[config.mk]
export PLATFORM = asap7
export DESIGN_NAME = ay_psg_core
export DESIGN_NICKNAME = d
export VERILOG_FILES = /design/src/rtl/ay_psg_core.sv
export SDC_FILE = /design/constraint.sdc
export NUM_CORES = 1
export LEC_CHECK = 0
export BUFFER_PORTS_ARGS = -buffer_cell BUFx3_ASAP7_75t_R
export CAP_MARGIN = 20
export CORE_ASPECT_RATIO = 0.75
export CORE_MARGIN = 1
export CORE_UTILIZATION = 37
export CORNER = BC
export CTS_CLUSTER_DIAMETER = 8
export DETAILED_ROUTE_END_ITERATION = 10
export PLACE_DENSITY = 0.66
export SLEW_MARGIN = 20
export SYNTH_ARGS = -nofsm -noshare
export SYNTH_HDL_FRONTEND = slang
export SYNTH_SLANG_ARGS = --single-unit
export TNS_END_PERCENT = 100
[constraint.sdc]
# times in ps, capacitances in fF
create_clock -name Clk -period 480 [get_ports Clk]
set_input_delay 0 -clock Clk [delete_from_list [all_inputs] [get_ports Clk]]
set_output_delay 0 -clock Clk [all_outputs]
set_load 2 [all_outputs]
[src/rtl/ay_psg_core.sv]
// ---------------------------------------------------------------------------
// ay_psg_core -- AY-3-8912 compatible programmable sound generator core.
//
// Contains a 16-entry register file, three square-wave tone generators, a
// 17-bit noise LFSR, an envelope generator and the logarithmic volume table.
// Each channel produces an unsigned 12-bit level for the downstream mixer.
// The sum of any two channels is at most 8190, which fits a 13-bit mixer.
//
// Build option:
//   PSG_IOA_EN  When defined, I/O port A works. R7 bit6 = 1 makes the port an
//               output, and R14 then drives IoaOut. When undefined, IoaOut is
//               fixed at 8'hFF, R14 writes are dropped and R14 reads return
//               IoaIn.
//
// Ports:
//   Clk      system clock
//   Reset    synchronous, active-high reset
//   ClkEn    AY master-clock enable (1 MHz), one Clk wide
//   RegAddr  register select
//   RegDin   register write data
//   RegWe    register write strobe, one Clk wide, independent of ClkEn
//   RegDout  combinational read data for RegAddr (unused bits read as 0)
//   IoaIn    port A input pins
//   IoaOut   port A output latch (8'hFF when the port is an input)
//   ChA/B/C  registered channel levels, one Clk after a gate/volume change
// ---------------------------------------------------------------------------
module ay_psg_core #(
  parameter int TONE_DIV_LOG2 = 3,
  parameter int VOL_W         = 12
) (
  input  logic             Clk,
  input  logic             Reset,
  input  logic             ClkEn,
  input  logic [3:0]       RegAddr,
  input  logic [7:0]       RegDin,
  input  logic             RegWe,
  output logic [7:0]       RegDout,
  input  logic [7:0]       IoaIn,
  output logic [7:0]       IoaOut,
  output logic [VOL_W-1:0] ChA,
  output logic [VOL_W-1:0] ChB,
  output logic [VOL_W-1:0] ChC
);

  localparam int PRESC_W = TONE_DIV_LOG2 + 1;

  // Register file: bits a register does not implement are stored as 0.
  function automatic logic [7:0] wr_mask(input logic [3:0] addr);
    case (addr)
      4'd1, 4'd3, 4'd5, 4'd13: wr_mask = 8'h0F;
      4'd6, 4'd8, 4'd9, 4'd10: wr_mask = 8'h1F;
      default:                 wr_mask = 8'hFF;
    endcase
  endfunction

  logic [7:0] regs [16];
  logic       reg_wr_ok;

`ifdef PSG_IOA_EN
  assign reg_wr_ok = RegWe && (RegAddr != 4'd15);
`else
  assign reg_wr_ok = RegWe && (RegAddr < 4'd14);
`endif

  // NOTE: every register has an architectural reset value, so this array is
  // built from flops (not RAM) and is cleared element by element.
  always_ff @(posedge Clk) begin
    if (Reset) begin
      for (int i = 0; i < 16; i++) regs[i] <= '0;
    end else if (reg_wr_ok) begin
      regs[RegAddr] <= RegDin & wr_mask(RegAddr);
    end
  end

  // Read mux. R14 is the port A pin/latch view; R15 (port B) is not bonded.
  // NOTE: assigning RegDout before the case means no path leaves it
  // unassigned, so no latch is inferred.
  always_comb begin
    RegDout = regs[RegAddr];
    case (RegAddr)
`ifdef PSG_IOA_EN
      4'd14:   RegDout = regs[7][6] ? regs[14] : IoaIn;
`else
      4'd14:   RegDout = IoaIn;
`endif
      4'd15:   RegDout = 8'hFF;
      default: ;
    endcase
  end

`ifdef PSG_IOA_EN
  assign IoaOut = regs[7][6] ? regs[14] : 8'hFF;
`else
  assign IoaOut = 8'hFF;
`endif

  // Tick generation. The low bits give the tone tick. The full prescaler
  // gives the noise/envelope tick, at half the tone rate.
  logic [PRESC_W-1:0] presc;
  logic               tone_tick;
  logic               slow_tick;

  assign tone_tick = ClkEn && (&presc[TONE_DIV_LOG2-1:0]);
  assign slow_tick = ClkEn && (&presc);

  // NOTE: state registers use non-blocking assignments so every flop samples
  // pre-edge values regardless of statement order.
  always_ff @(posedge Clk) begin
    if (Reset)      presc <= '0;
    else if (ClkEn) presc <= presc + 1'b1;
  end

  // Noise generator. The period counter uses the same rule as the tones:
  // a ">=" compare, so lowering the period below the count wraps at once.
  logic [4:0]  noise_per;
  logic [4:0]  noise_cnt;
  logic [16:0] lfsr;

  assign noise_per = (regs[6][4:0] == 5'd0) ? 5'd1 : regs[6][4:0];

  always_ff @(posedge Clk) begin
    if (Reset) begin
      noise_cnt <= '0;
      lfsr      <= 17'h00001;
    end else if (slow_tick) begin
      if ({1'b0, noise_cnt} + 6'd1 >= {1'b0, noise_per}) begin
        noise_cnt <= '0;
        lfsr      <= {lfsr[0] ^ lfsr[3], lfsr[16:1]};
      end else begin
        noise_cnt <= noise_cnt + 5'd1;
      end
    end
  end

  // Envelope generator. A hold is represented as step = 15 with env_att
  // chosen so the level formula yields the held value (0 or 15). This keeps
  // the level path to a single expression.
  logic [15:0] env_per;
  logic [15:0] env_cnt;
  logic [3:0]  env_step;
  logic        env_att;
  logic        env_holding;
  logic [3:0]  env_level;
  logic        env_wr;
  logic        shp_cont, shp_alt, shp_hold;

  assign env_per   = ({regs[12], regs[11]} == 16'd0) ? 16'd1 : {regs[12], regs[11]};
  assign env_level = env_att ? env_step : (4'd15 - env_step);
  assign env_wr    = RegWe && (RegAddr == 4'd13);
  assign shp_cont  = regs[13][3];
  assign shp_alt   = regs[13][1];
  assign shp_hold  = regs[13][0];

  always_ff @(posedge Clk) begin
    if (Reset) begin
      env_cnt     <= '0;
      env_step    <= '0;
      env_att     <= 1'b0;
      env_holding <= 1'b0;
    end else if (env_wr) begin
      // A shape write restarts the envelope and takes priority over a
      // coincident tick.
      env_cnt     <= '0;
      env_step    <= '0;
      env_att     <= RegDin[2];
      env_holding <= 1'b0;
    end else if (slow_tick && !env_holding) begin
      if ({1'b0, env_cnt} + 17'd1 >= {1'b0, env_per}) begin
        env_cnt <= '0;
        if (env_step != 4'd15) begin
          env_step <= env_step + 4'd1;
        end else if (!shp_cont) begin
          env_holding <= 1'b1;
          env_att     <= 1'b0;
        end else if (shp_hold) begin
          env_holding <= 1'b1;
          env_att     <= shp_alt ? ~env_att : env_att;
        end else begin
          env_step <= '0;
          if (shp_alt) env_att <= ~env_att;
        end
      end else begin
        env_cnt <= env_cnt + 16'd1;
      end
    end
  end

  // Logarithmic volume table (about 3 dB per step).
  function automatic logic [11:0] vol_to_level(input logic [3:0] vol);
    case (vol)
      4'd0:    vol_to_level = 12'd0;
      4'd1:    vol_to_level = 12'd32;
      4'd2:    vol_to_level = 12'd45;
      4'd3:    vol_to_level = 12'd64;
      4'd4:    vol_to_level = 12'd91;
      4'd5:    vol_to_level = 12'd128;
      4'd6:    vol_to_level = 12'd181;
      4'd7:    vol_to_level = 12'd256;
      4'd8:    vol_to_level = 12'd362;
      4'd9:    vol_to_level = 12'd512;
      4'd10:   vol_to_level = 12'd724;
      4'd11:   vol_to_level = 12'd1024;
      4'd12:   vol_to_level = 12'd1448;
      4'd13:   vol_to_level = 12'd2048;
      4'd14:   vol_to_level = 12'd2896;
      default: vol_to_level = 12'd4095;
    endcase
  endfunction

  // Per-channel tone generator, mixer gate and output register.
  logic [VOL_W-1:0] ch_lvl [3];

  for (genvar g = 0; g < 3; g++) begin : g_chan
    logic [11:0]      tone_per;
    logic [11:0]      tone_cnt;
    logic             tone_q;
    logic             gate;
    logic [3:0]       vol;
    logic [VOL_W-1:0] lvl_q;

    assign tone_per = ({regs[2*g+1][3:0], regs[2*g]} == 12'd0) ?
                      12'd1 : {regs[2*g+1][3:0], regs[2*g]};

    always_ff @(posedge Clk) begin
      if (Reset) begin
        tone_cnt <= '0;
        tone_q   <= 1'b0;
      end else if (tone_tick) begin
        if ({1'b0, tone_cnt} + 13'd1 >= {1'b0, tone_per}) begin
          tone_cnt <= '0;
          tone_q   <= ~tone_q;
        end else begin
          tone_cnt <= tone_cnt + 12'd1;
        end
      end
    end

    // R7 bits are disables: a set bit forces that source's term high.
    assign gate = (tone_q | regs[7][g]) & (lfsr[0] | regs[7][g+3]);
    assign vol  = regs[8+g][4] ? env_level : regs[8+g][3:0];

    always_ff @(posedge Clk) begin
      if (Reset) lvl_q <= '0;
      else       lvl_q <= gate ? vol_to_level(vol) : '0;
    end

    assign ch_lvl[g] = lvl_q;
  end

  assign ChA = ch_lvl[0];
  assign ChB = ch_lvl[1];
  assign ChC = ch_lvl[2];

endmodule

# --- After elaboration in Yosys (flattened, before gate mapping) ---
# Memory sizes are Yosys's and may differ from the RTL's. A register that Yosys moved wholly into a read port is not among the register bits.
# Index checks and enable logic that the tools add are counted.
op_classes:
  order_cmp: 6
  bitwise_logic: 19
  addsub: 13
  eq_ne: 8
  mux: 36
  reduce_logical: 28
ops:
  columns: ["operator", "count"]
  rows:
  - ["12-bit two-way mux", 6]
  - ["12-bit by 1-bit adder with 13-bit output (second input constant)", 3]
  - ["13-bit by 12-bit >= comparator with 1-bit output", 3]
  - ["12-bit by 1-bit adder with 12-bit output (second input constant)", 3]
  - ["12-bit logical NOT", 3]
  - ["16-bit two-way mux", 2]
  - ["4-bit two-way mux", 8]
  - ["8-bit two-way mux", 3]
  - ["16-bit by 1-bit adder with 17-bit output (second input constant)", 1]
  - ["17-bit by 16-bit >= comparator with 1-bit output", 1]
  - ["16-bit by 1-bit adder with 16-bit output (second input constant)", 1]
  - ["16-bit logical NOT", 1]
  - ["8-bit case mux with 2 select lines", 1]
  - ["4-bit AND reduction", 4]
  - ["1-bit two-way mux", 14]
  - ["4-bit == test (second input constant)", 3]
  - ["5-bit two-way mux", 2]
  - ["4-bit by 1-bit adder with 4-bit output (second input constant)", 2]
  - ["8-bit AND", 1]
  - ["1-bit inverter", 8]
  - ["2-bit AND reduction", 4]
  - ["2-bit OR reduction", 4]
  - ["8-bit OR reduction", 1]
  - ["5-bit by 1-bit adder with 6-bit output (second input constant)", 1]
  - ["16 further kinds", 30]
totals:
  wordCells: 128
  mem_bits_rw: 128
  register_bits: 87
  rom_bits: 640
  mem_count: 5
  output_inout_bits: 52
  input_bits: 24
memory_table:
  columns: ["memory", "depth", "width", "rd", "rd_ports_with_merged_regs", "write_ports", "line_no", "rtl"]
  rows:
  - ["(no name shown)", 16, 12, 1, 1, 0, "190", "case (vol)"]
  - ["(no name shown)", 16, 12, 1, 1, 0, "190", null]
  - ["(no name shown)", 16, 12, 1, 1, 0, "190", null]
  - ["regs", 16, 8, 15, 0, 16, "56", "logic [7:0] regs [16];"]
  - ["(no name shown)", 16, 4, 1, 0, 0, "49", "case (addr)"]

# --- Depth between registers and ports, before layout ---
# Gate-level depths: netlist of run 1.
logic_depth:
  depth_word: 7
  ltp_mapped: 13

# --- Worst setup path before layout of run 1 ---
# No wires, ideal clock.
synth_path:
  kind: "register -> register"
  start: "reg env_cnt[1]"
  end: "reg env_step[1]"
  stages_incl_launch_ff: 13
  arrival_ps: 337.6
  required_ps: 465.0
  n_path_buf: 2
  slack_ps: 127.4
  period_less_slack_ps: 352.6
  path_cell_list: "DFFHQNx1 -> BUFx6f -> OR5x2 -> OR3x2 -> OR4x2 -> XNOR2x2 -> OA211x2 -> AND4x1 -> AO221x1 -> BUFx6f -> AND4x1 -> XNOR2x2 -> AND2x2"
synth_between:
  elab_chain_cells: 3
synth_lines:
  columns: ["item", "line_no", "rtl"]
  rows:
  - ["start: declaration", "139", "logic [15:0] env_cnt;"]
  - ["start signal: assignment", "183", "env_cnt <= env_cnt + 16'd1;"]
  - ["16-bit by 1-bit adder with 17-bit output", "168", "if ({1'b0, env_cnt} + 17'd1 >= {1'b0, env_per}) begin"]
  - ["17-bit by 16-bit >= comparator with 1-bit output", "168", null]
  - ["4-bit AND reduction (no source line)", null, null]
  - ["end signal: assignment", "171", "env_step <= env_step + 4'd1;"]
  - ["end: declaration", "140", "logic [3:0] env_step;"]
# No other way between the ends.
# A chain may end at the register's enable or synchronous reset.

# --- Worst setup path after layout of run 1 ---
layout_path:
  start: "reg env_cnt[0]"
  end: "reg env_cnt[15]"
layout_between:
  elab_chain_cells: 3
layout_lines:
  columns: ["item", "line_no"]
  rows:
  - ["16-bit by 1-bit adder with 17-bit output", "168"]
  - ["17-bit by 16-bit >= comparator with 1-bit output", "168"]
  - ["16-bit two-way mux *", "168"]
# Mark *: on every way between the ends. The rest lies on a longest branch, timed or not.

==> results of run 1 <==
[cells by family (layout without fill, tap and decap cells)]
family	count (synthesis)	after routing	share of synthesized area, %
and+or+nand+nor	506	506	23.0
AOI/OAI and AO/OA	495	495	27.0
buffers and inverters	346	376	9.40
DFF	235	235	34.5
xor gates and xnor gates	67	67	5.42
adders and majority gates	10	10	0.661
other	1	8	0.0220
[layout by cell type (no fill, tap or decap), types with 49 or more instances in the layout]
cell type / instances
AO21x1: 159
DFFHQNx1: 235
AND3x1: 55
OA21x2: 100
INVx1: 233
OR3x1: 111
XNOR2x2: 52
OAI21x1: 57
BUFx2: 49
BUFx3: 71
OA211x2: 78
NAND2x1: 88
NOR2x1: 74
AND2x2: 76
[cell type report]
type | instances | area share (%)
clock buffer | 22 | 2.52
multi-input combinational | 1078 | 52.6
inverter | 233 | 4.82
sequential | 235 | 32.4
tap | 186 | 2.57
timing repair buffer | 118 | 4.56
tie | 8 | 0.166
clock inverter | 3 | 0.303
[stage by stage]
stage / setup WS [ps] / total power, uW
after global placement: 90.5 / 936
after global routing: 79.0 / 1550
after CTS: 89.4 / 1520
final: 84.8 / 1510
after floorplan: 127 / 914
after detailed placement: 86.9 / 937
[registers in the layout, indices dropped and copies added (netlist names)]
signal / cells
noise_cnt: 5
g_chan.tone_q: 3
g_chan.tone_cnt: 36
env_cnt: 16
env_holding: 1
ChA: 12
env_step: 4
regs: 112
presc: 4
lfsr: 17
ChC: 12
ChB: 12
env_att: 1
[worst max-delay path by stage]
stage	slack, ps	to	start	depth (start not counted)
6_report	85	env_cnt[15]	env_cnt[0]	10
2_1_floorplan	127	env_step[1]	env_cnt[1]	12
3_3_place_gp	90	env_cnt[1]	env_cnt[0]	10
3_5_place_dp	87	env_cnt[1]	env_cnt[0]	10
5_1_grt	79	env_cnt[15]	env_cnt[0]	10
4_1_cts	89	env_cnt[15]	env_cnt[0]	10
[layer usage]
layer  up-vias  track usage [%]  share of wire (%)
M7           -                0                  0
M6           0                0                  0
M5           0             1.24                2.1
M4          78             1.65                9.4
M3         755             14.8                 45
M2        7968             20.2                 43
M1        5722                -                  -
[worst max-delay path, delay by kind of cell (launching register included)]
family           cells  cell delay, ps
AO/OA/AOI/OAI        3              89
flip-flops           1              63
AND/OR/NAND/NOR      7             228
[power by group]
| group | switching [uW] | internal (uW) | total, uW |
|---|---|---|---|
| clock network | 280 | 313 | 593 |
| registers | 8.90 | 747 | 756 |
| logic | 87.0 | 78.7 | 166 |
==> run metrics, run 1 <==
Cell Rows=74; share of the synthesized area in the top cell type=about a third; RSZ-0062 raised after global routing=false; Vias=about 15000; Pins Over Slew Limit=0; clock root buffer=BUFx8; GP Congestion=approximately 0.57; Worst EP arrival=451 ps; num ports=76; layout cell share with drive strength beyond 1=between 30% and 40%; maximum VDD drop=about 0.0043 V; Num CTS Buffers=15; H-Tree Depth=1; HP Class=in2reg; vias in the first global route=between 10000 and 15000; die width=approximately 29 um; ant diodes=0; TritonCTS clock tree=built; port buffer count=between 60 and 70; library cells used by synthesis=between 40 and 50; M4 WL=397 um; Sequential cell area=between 60 and 70 um2; first-pass GRT wire length=between 6000 and 7000 um; LEAKAGE=about 0.15 uW; Fillers=around 2500; WHS=between 2 and 3 ps; Skew-Pair Late Insertion Delay=between 60 and 70 ps; clk_skew=roughly 6.4 ps; GRT Residual Overflow=0; die area=between 600 and 700 um2; starting density of the core=around 37%; Setup crit end kind=flip-flop; Register-to-Register Path Depth=10; yosys warns=1; CP Class=reg2reg; nets=between 1500 and 2000; setup TNS=0 ps; Iteration-0 DRC Markers=between 300 and 400; CP max stage cell=DFFHQNx1; register area share after synthesis=between 30 and 40%; Peak Freq=2530 MHz; Crit Reg-Reg Endpoint=env_cnt[15]; Core ar.=533 um2; area occupied by multi-input gates=around 110 um2; synthesis-stage register bit count=235; Worst Tran Pin Value=about 150 ps; CP Max Fanout=17; CP Cell Sequence=OR5x2, OR3x2, OR4x2, OR2x2, OR3x1, AO32x1, AO221x1, NOR2x2, AO22x1, AND2x2; Avg WL per Cell=approximately 2.2 um; MaxCap Viol Count=0; clk buf depth=3; # DRC=0; post-route antenna net violation count=0; hold violation count in the final report=0; synth-to-layout area growth=6.48%; WHS Path Cells=6; hold endpoint=regs[4][4]; routed length on M2=roughly 1800 um; P per Cell Area=7160 mW/mm2; TritonRoute pass-1 iters=4; DP HPWL=between 2000 and 3000 um; pin count of the biggest net entering global routing=just under 60; clock tree sinks=between 200 and 250; count leader, synth=DFFHQNx1; outcome=finished, final reports clean; placed cell count=1811; hold path startpoint=RegDin[4]; period utilization=around 80%; Post-Layout Inst Area=between 200 and 250 um2; Avg Cell Area, Syn=0.120 um2; min Tclk post-route=a little under 400 ps; die height=approximately 22 um; gr usage total=7.78%; post-CTS sizing=0; Mapped Cells=approximately 1700; synthesized area=~200 um2; # Post-CTS Setup Buffers=0; clk slew on worst S/H paths=around 13 ps; Main synth FF type=DFFHQNx1; setup violators final=0; Synth async-reset ratio=0%; CP Data Required Time=approximately 540 ps; M3 wire length=1910 um; Worst R2R Setup Slack=about 85 ps; Layout Utilization=around two fifths; Hold-fix buffers, CTS=47; Synth area leader=DFFHQNx1; Worst slew margin=a little over half; placed cell area=between 200 and 250 um2; most frequent cells after synthesis=235 x DFFHQNx1, 233 x INVx1, 159 x AO21x1, 111 x OR3x1, 109 x BUFx2; Worst setup SP type=flip-flop; CP peak stage delay=~63 ps; top cells by area, synth=DFFHQNx1 35%, AO21x1 7.0%, OA21x2 5.1%; worst r2r src=env_cnt[0]; Via-to-Cell Ratio=a little under 8; fin cells=~1900; drt total wl=roughly 4200 um
Note: power is estimated with default switching activity, not from simulation.
==> inputs of run 2 (changes only) <==
==> constraint.sdc (replaced) <==
# times in ps, capacitances in fF
create_clock -name Clk -period 410 [get_ports Clk]
set_input_delay 0 -clock Clk [delete_from_list [all_inputs] [get_ports Clk]]
set_output_delay 0 -clock Clk [all_outputs]
set_load 2 [all_outputs]
==> run metrics, run 2 (synthesis results as in run 1) <==
outcome=finished, final reports clean; Vias=14500 (+0.069%); CP peak stage delay=51 ps (-12 ps); M4 WL=370 um (-6.8%); Register-to-Register Path Depth=10 (unchanged); first-pass GRT wire length=6640 um (+2.2%); GP Congestion=0.567 (+0.12%); clock root buffer=BUFx8; pin count of the biggest net entering global routing=55 (-5.2%); max FFs per register=112 (unchanged); maximum VDD drop=0.00366 V (-14%); H-Tree Depth=1 (unchanged); CP Depth=10 (unchanged); CP max stage cell=OR5x2; hold path startpoint=RegDin[6]; Worst setup SP type=flip-flop; period utilization=91.2% (+8.9 points); die area=634 um2 (unchanged); Sequential cell area=68.5 um2 (unchanged); post-CTS sizing=0 (unchanged); CP Max Fanout=17 (unchanged); # DRC=0 (unchanged); drt total wl=4220 um (about the same); routed length on M2=1820 um (-0.49%); P per Cell Area=8830 mW/mm2 (+23%); commonest non-fill, non-tap cells in the layout=235 x DFFHQNx1, 233 x INVx1, 159 x AO21x1, 111 x OR3x1, 100 x OA21x2; TritonRoute pass-1 iters=4 (unchanged); CP Cell Sequence=OR5x2, OR3x2, OR4x2, XNOR2x2, OA211x2, AND4x1, AO221x1, NOR2x2, AO32x1, AND2x2; port buffer count=67 (unchanged); clk_skew=7.20 ps (+0.849 ps); clk buf depth=3 (unchanged); M3 wire length=1940 um (+1.5%); Iteration-0 DRC Markers=443 (+11%); CP Class=reg2reg; ant diodes=0 (unchanged); synth-to-layout area growth=7.97%; nets=1719 (+0.35%); worst path buffer plus inverter count=0 (unchanged); Fillers=2518 (+0.48%); RSZ-0062 raised after global routing=false; Via-to-Cell Ratio=7.69 (-0.30%); DP HPWL=3000 um (+0.63%); Pins Over Slew Limit=0 (unchanged); setup TNS=0 ps (unchanged); commonest non-fill, non-tap cell in the layout=DFFHQNx1; WHS Path Cells=6 (unchanged); Worst slew margin=48.5% (-5.6 points); Worst R2R Setup Slack=36 ps (-49 ps); Num CTS Buffers=17 (+2); TritonCTS clock tree=built; Tot Pwr=1890 uW (+25%); Worst Tran Pin Value=165 ps (+18.0 ps); min Tclk post-route=374 ps (-21.2 ps); worst r2r src=env_cnt[3]; Crit Reg-Reg Endpoint=env_cnt[12]; layout cell share with drive strength beyond 1=31.7% (+0.28 points); CP Data Required Time=468 ps (-68 ps); setup violators final=0 (unchanged); Core ar.=533 um2 (unchanged); Cell Rows=74 (unchanged); largest registers=regs (112), g_chan.tone_cnt (36), lfsr (17); Largest Register=regs; clock tree sinks=235 (unchanged); Peak Freq=2670 MHz (+5.7%); Setup crit end kind=flip-flop; die height=22.1 um (unchanged); family with the most delay on the worst path=simple AND/OR/NAND/NOR gates; clk slew on worst S/H paths=16 ps (+2 ps); HP Class=in2reg; LEAKAGE=0.148 uW (+1.3%); GRT Residual Overflow=0 (unchanged); die width=28.7 um (unchanged); hold endpoint=regs[11][6]; post-route antenna net violation count=0 (unchanged); area occupied by multi-input gates=111 um2 (unchanged); gr usage total=7.88% (+0.10 points); num ports=76 (unchanged); Skew-Pair Late Insertion Delay=67 ps (about the same); vias in the first global route=12900 (+1.5%); starting density of the core=37.2% (unchanged); hold violation count in the final report=0 (unchanged); MaxCap Viol Count=0 (unchanged); Avg WL per Cell=2.23 um (-0.46%); Worst EP arrival=432 ps (-20 ps)
[run 2: cell types whose count changed in the layout (fill, tap and decap cells not counted), sizes merged]
cell     previous run  this run
CKINVDC             1         7
BUF               140       142
INV               235       234
[run 2: per-layer routing]
metal / GRT usage (%) / vias to the layer above / part of all wire, %
M4: 1.27 / 74 / 8.8
M1: - / 5735 / -
M7: 0 / - / 0
M5: 1.22 / 0 / 2.2
M3: 15.0 / 744 / 46
M2: 20.9 / 7980 / 43
M6: 0 / 0 / 0
[run 2: metrics by stage]
stage / worst slack, ps / area, um2 / hold WS, ps / utilization (%) / cells
floorplan: 57.4 / 199 / 3.58 / - / 1667
CTS: 39.8 / 214 / 2.57 / 40.2 / 1890
finish: 36.0 / 214 / 6.57 / 40.2 / 1890
global route: 28.5 / 214 / 5.15 / 40.2 / 1890
detailed placement: 40.6 / 202 / 28.5 / 38.0 / 1814
global placement: 44.7 / 202 / 27.8 / 38.0 / 1814
[run 2: cell type report]
| class | count | area share, % |
|---|---|---|
| clock buffers | 20 | 2.69 |
| clock inverters | 8 | 1.32 |
| inverters | 233 | 4.75 |
| multi-input cells | 1078 | 51.9 |
| flip-flops and latches | 235 | 32.0 |
| well taps | 186 | 2.53 |
| tie cells | 8 | 0.163 |
| repair buffers | 122 | 4.65 |
[run 2: timing repair]
item                                    in CTS  in global routing
endpoints found under the setup margin       0                  0
setup buffers                                0                  0
hold buffers                                48                  0
endpoints found under the hold margin      110                  0
[run 2: where the power goes]
part / switching [uW] / leakage [uW] / total (uW) / internal (uW)
registers: 10.4 / 0.0387 / 884 / 873
logic: 102 / 0.102 / 194 / 91.5
clock network: 387 / 0.00710 / 815 / 428
[run 2: worst max-delay path by stage]
stage	endpoint	start
after global routing	env_cnt[12]	env_cnt[3]
after detailed placement	env_cnt[1]	env_cnt[3]
after floorplan	env_step[1]	env_cnt[1]
after global placement	env_cnt[1]	env_cnt[3]
after CTS	env_cnt[12]	env_cnt[3]
final	env_cnt[12]	env_cnt[3]
[run 2: worst min-delay path: cells and delay by family]
kind,cells,cell delay (ps)
compound gates,1,17
simple gates,1,13
buf+inv,4,53
==> inputs of run 3 (changes only) <==
--- a/config.mk
+++ b/config.mk
@@ -8,12 +8,12 @@
 export BUFFER_PORTS_ARGS = -buffer_cell BUFx3_ASAP7_75t_R
 export CAP_MARGIN = 20
 export CORE_ASPECT_RATIO = 0.75
-export CORE_MARGIN = 1
-export CORE_UTILIZATION = 37
+export CORE_MARGIN = 2
+export CORE_UTILIZATION = 30
 export CORNER = BC
 export CTS_CLUSTER_DIAMETER = 8
 export DETAILED_ROUTE_END_ITERATION = 10
-export PLACE_DENSITY = 0.66
+export PLACE_DENSITY = 0.58
 export SLEW_MARGIN = 20
 export SYNTH_ARGS = -nofsm -noshare
 export SYNTH_HDL_FRONTEND = slang
==> run metrics, run 3 (synthesis results as in run 1) <==
outcome=finished, final reports clean; setup violators final=0 (unchanged); # DRC=0 (unchanged); Worst Tran Pin Value=131 ps (-34.1 ps); DP HPWL=3190 um (+6.4%); Largest Register=regs; TritonCTS clock tree=built; CP Class=reg2reg; Power Internal=1440 uW (+3.8%); die area=886 um2 (+40%); HP Class=in2reg; pin count of the biggest net entering global routing=63 (+15%); family with the most delay on the worst path=simple AND/OR/NAND/NOR gates; worst r2r src=env_cnt[2]; port buffer count=67 (unchanged); clk_skew=7.27 ps (+0.0678 ps); maximum VDD drop=0.00422 V (+16%); GRT Residual Overflow=0 (unchanged); CP Max Fanout=17 (unchanged); die width=33.7 um (+17%); Worst EP arrival=429 ps (-2 ps); P per Cell Area=9010 mW/mm2 (+2.0%); CP Data Required Time=468 ps (about the same); gr usage total=5.82% (-2.1 points); Cell Rows=81 (+9.5%); Gate power share=10.1% (about the same); starting density of the core=30.6% (-6.6 points); H-Tree Depth=1 (unchanged); Worst R2R Setup Slack=39 ps (+3 ps); LEAKAGE=0.148 uW (+0.41%); min Tclk post-route=371 ps (-2.97 ps); CP max stage cell=OR5x2; MaxCap Viol Count=0 (unchanged); ant diodes=0 (unchanged); clk slew on worst S/H paths=16 ps (about the same); first-pass GRT wire length=6850 um (+3.2%); Num CTS Buffers=16 (-1); largest registers=regs (112), g_chan.tone_cnt (36), lfsr (17); Worst setup SP type=flip-flop; Register-to-Register Path Depth=10 (unchanged); worst path buffer plus inverter count=0 (unchanged); die height=26.3 um (+19%); Peak Freq=2700 MHz (+0.80%); GP Congestion=0.562 (-0.90%); CP Cell Sequence=OR5x2, OR3x2, OR4x2, OR2x2, OR3x1, AO32x1, AO221x1, NOR2x2, AO22x1, OA21x2; Avg WL per Cell=2.36 um (+5.8%); Fillers=3028 (+20%); RSZ-0062 raised after global routing=false; num ports=76 (unchanged); Core ar.=648 um2 (+22%); Vias=14600 (+0.54%); Sw Share=25.3% (-1.1 points); TritonRoute pass-1 iters=4 (unchanged); drt total wl=4510 um (+6.7%); commonest non-fill, non-tap cells in the layout=235 x DFFHQNx1, 233 x INVx1, 159 x AO21x1, 111 x OR3x1, 100 x OA21x2; hold endpoint=regs[1][2]; clock root buffer=BUFx8; clock tree sinks=235 (unchanged); Net Sw Power=489 uW (-2.2%); fin cells=1907 (+0.90%); layout cell share with drive strength beyond 1=31.7% (unchanged); CP peak stage delay=50 ps (-2 ps); nets=1718 (-0.058%); Iteration-0 DRC Markers=408 (-7.9%); Via-to-Cell Ratio=7.66 (-0.35%); final worst slack=39.0 ps (+2.97 ps); max FFs per register=112 (unchanged); Pins Over Slew Limit=0 (unchanged); WHS Path Cells=5 (-1); synth-to-layout area growth=8.15%; Crit Reg-Reg Endpoint=env_cnt[1]; Clock Power Share=44.2% (+1.1 points); Setup crit end kind=flip-flop; hold path startpoint=Reset; Worst slew margin=59.1% (+11 points); Placement Setup Slack=41.8 ps (+1.25 ps); setup TNS=0 ps (unchanged); sequential share of power=45.7% (-1.0 points); clk buf depth=3 (unchanged); placed cell count=1832 (+0.99%); Skew-Pair Late Insertion Delay=69 ps (+2 ps); post-route antenna net violation count=0 (unchanged); vias in the first global route=12700 (-1.1%); period utilization=90.5% (-0.73 points); hold violation count in the final report=0 (unchanged); commonest non-fill, non-tap cell in the layout=DFFHQNx1
run 3: cell types whose count changed in the layout (fill, tap and decap cells not counted), sizes merged:
cell	delta
INV	+2
CKINVDC	-3
BUF	+1
run 3: worst min-delay path, cell delays in order:
cell	delay, ps
BUFx2	11
BUFx3	29
OR3x1	19
INVx1	5
AO21x1	12
run 3: worst max-delay path by stage:
stage	slack, ps	endpoint	cells after the start	from
6_report	39	env_cnt[1]	10	env_cnt[2]
5_1_grt	32	env_cnt[4]	10	env_cnt[3]
3_5_place_dp	42	env_cnt[1]	10	env_cnt[3]
2_1_floorplan	57	env_step[1]	12	env_cnt[1]
3_3_place_gp	43	env_cnt[1]	10	env_cnt[3]
4_1_cts	41	env_cnt[4]	10	env_cnt[3]
run 3: layout make-up:
class | instances | area, um2 | area share (%)
tie cells | 8 | 0.350 | 0.163
clock buffers | 21 | 6.56 | 3.06
clock inverters | 7 | 1.82 | 0.849
inverters | 233 | 10.2 | 4.75
multi-input cells | 1078 | 111 | 51.8
well taps | 203 | 5.92 | 2.76
repair buffers | 122 | 10.0 | 4.68
flip-flops and latches | 235 | 68.5 | 31.9
run 3: timing repair:
item                                   CTS  global route
setup endpoints to repair                0             0
endpoints found under the hold margin  110             0
setup buffers                            0             0
resized for setup                        0             0
hold buffers                            47             0
run 3: power by group through the flow:
| stage | registers, uW | clock network [uW] | logic (uW) |
|---|---|---|---|
| after floorplan | 911 | 0 | 159 |
| after global placement | 913 | 0 | 183 |
| after detailed placement | 913 | 0 | 184 |
| after CTS | 885 | 867 | 195 |
| after global routing | 883 | 890 | 203 |
| final | 883 | 855 | 195 |
run 3: routing by layer:
metal,global-route usage [%],vias up,wire (um)
M5,0.962,0,100
M1,-,5734,-
M6,0,0,0
M3,10.3,764,1930
M7,0,-,0
M2,16.0,8046,2110
M4,1.14,68,366
run 3: through the flow:
| stage | area, um2 | hold WS, ps | power [uW] | util (%) |
|---|---|---|---|---|
| 3_5_place_dp | 203 | 29.1 | 1100 | 31.3 |
| 5_1_grt | 215 | 0.948 | 1980 | 33.1 |
| 6_report | 215 | 1.35 | 1930 | 33.1 |
| 4_1_cts | 215 | 1.46 | 1950 | 33.1 |
| 2_1_floorplan | 199 | 3.58 | 1070 | - |
| 3_3_place_gp | 203 | 28.1 | 1100 | 31.3 |
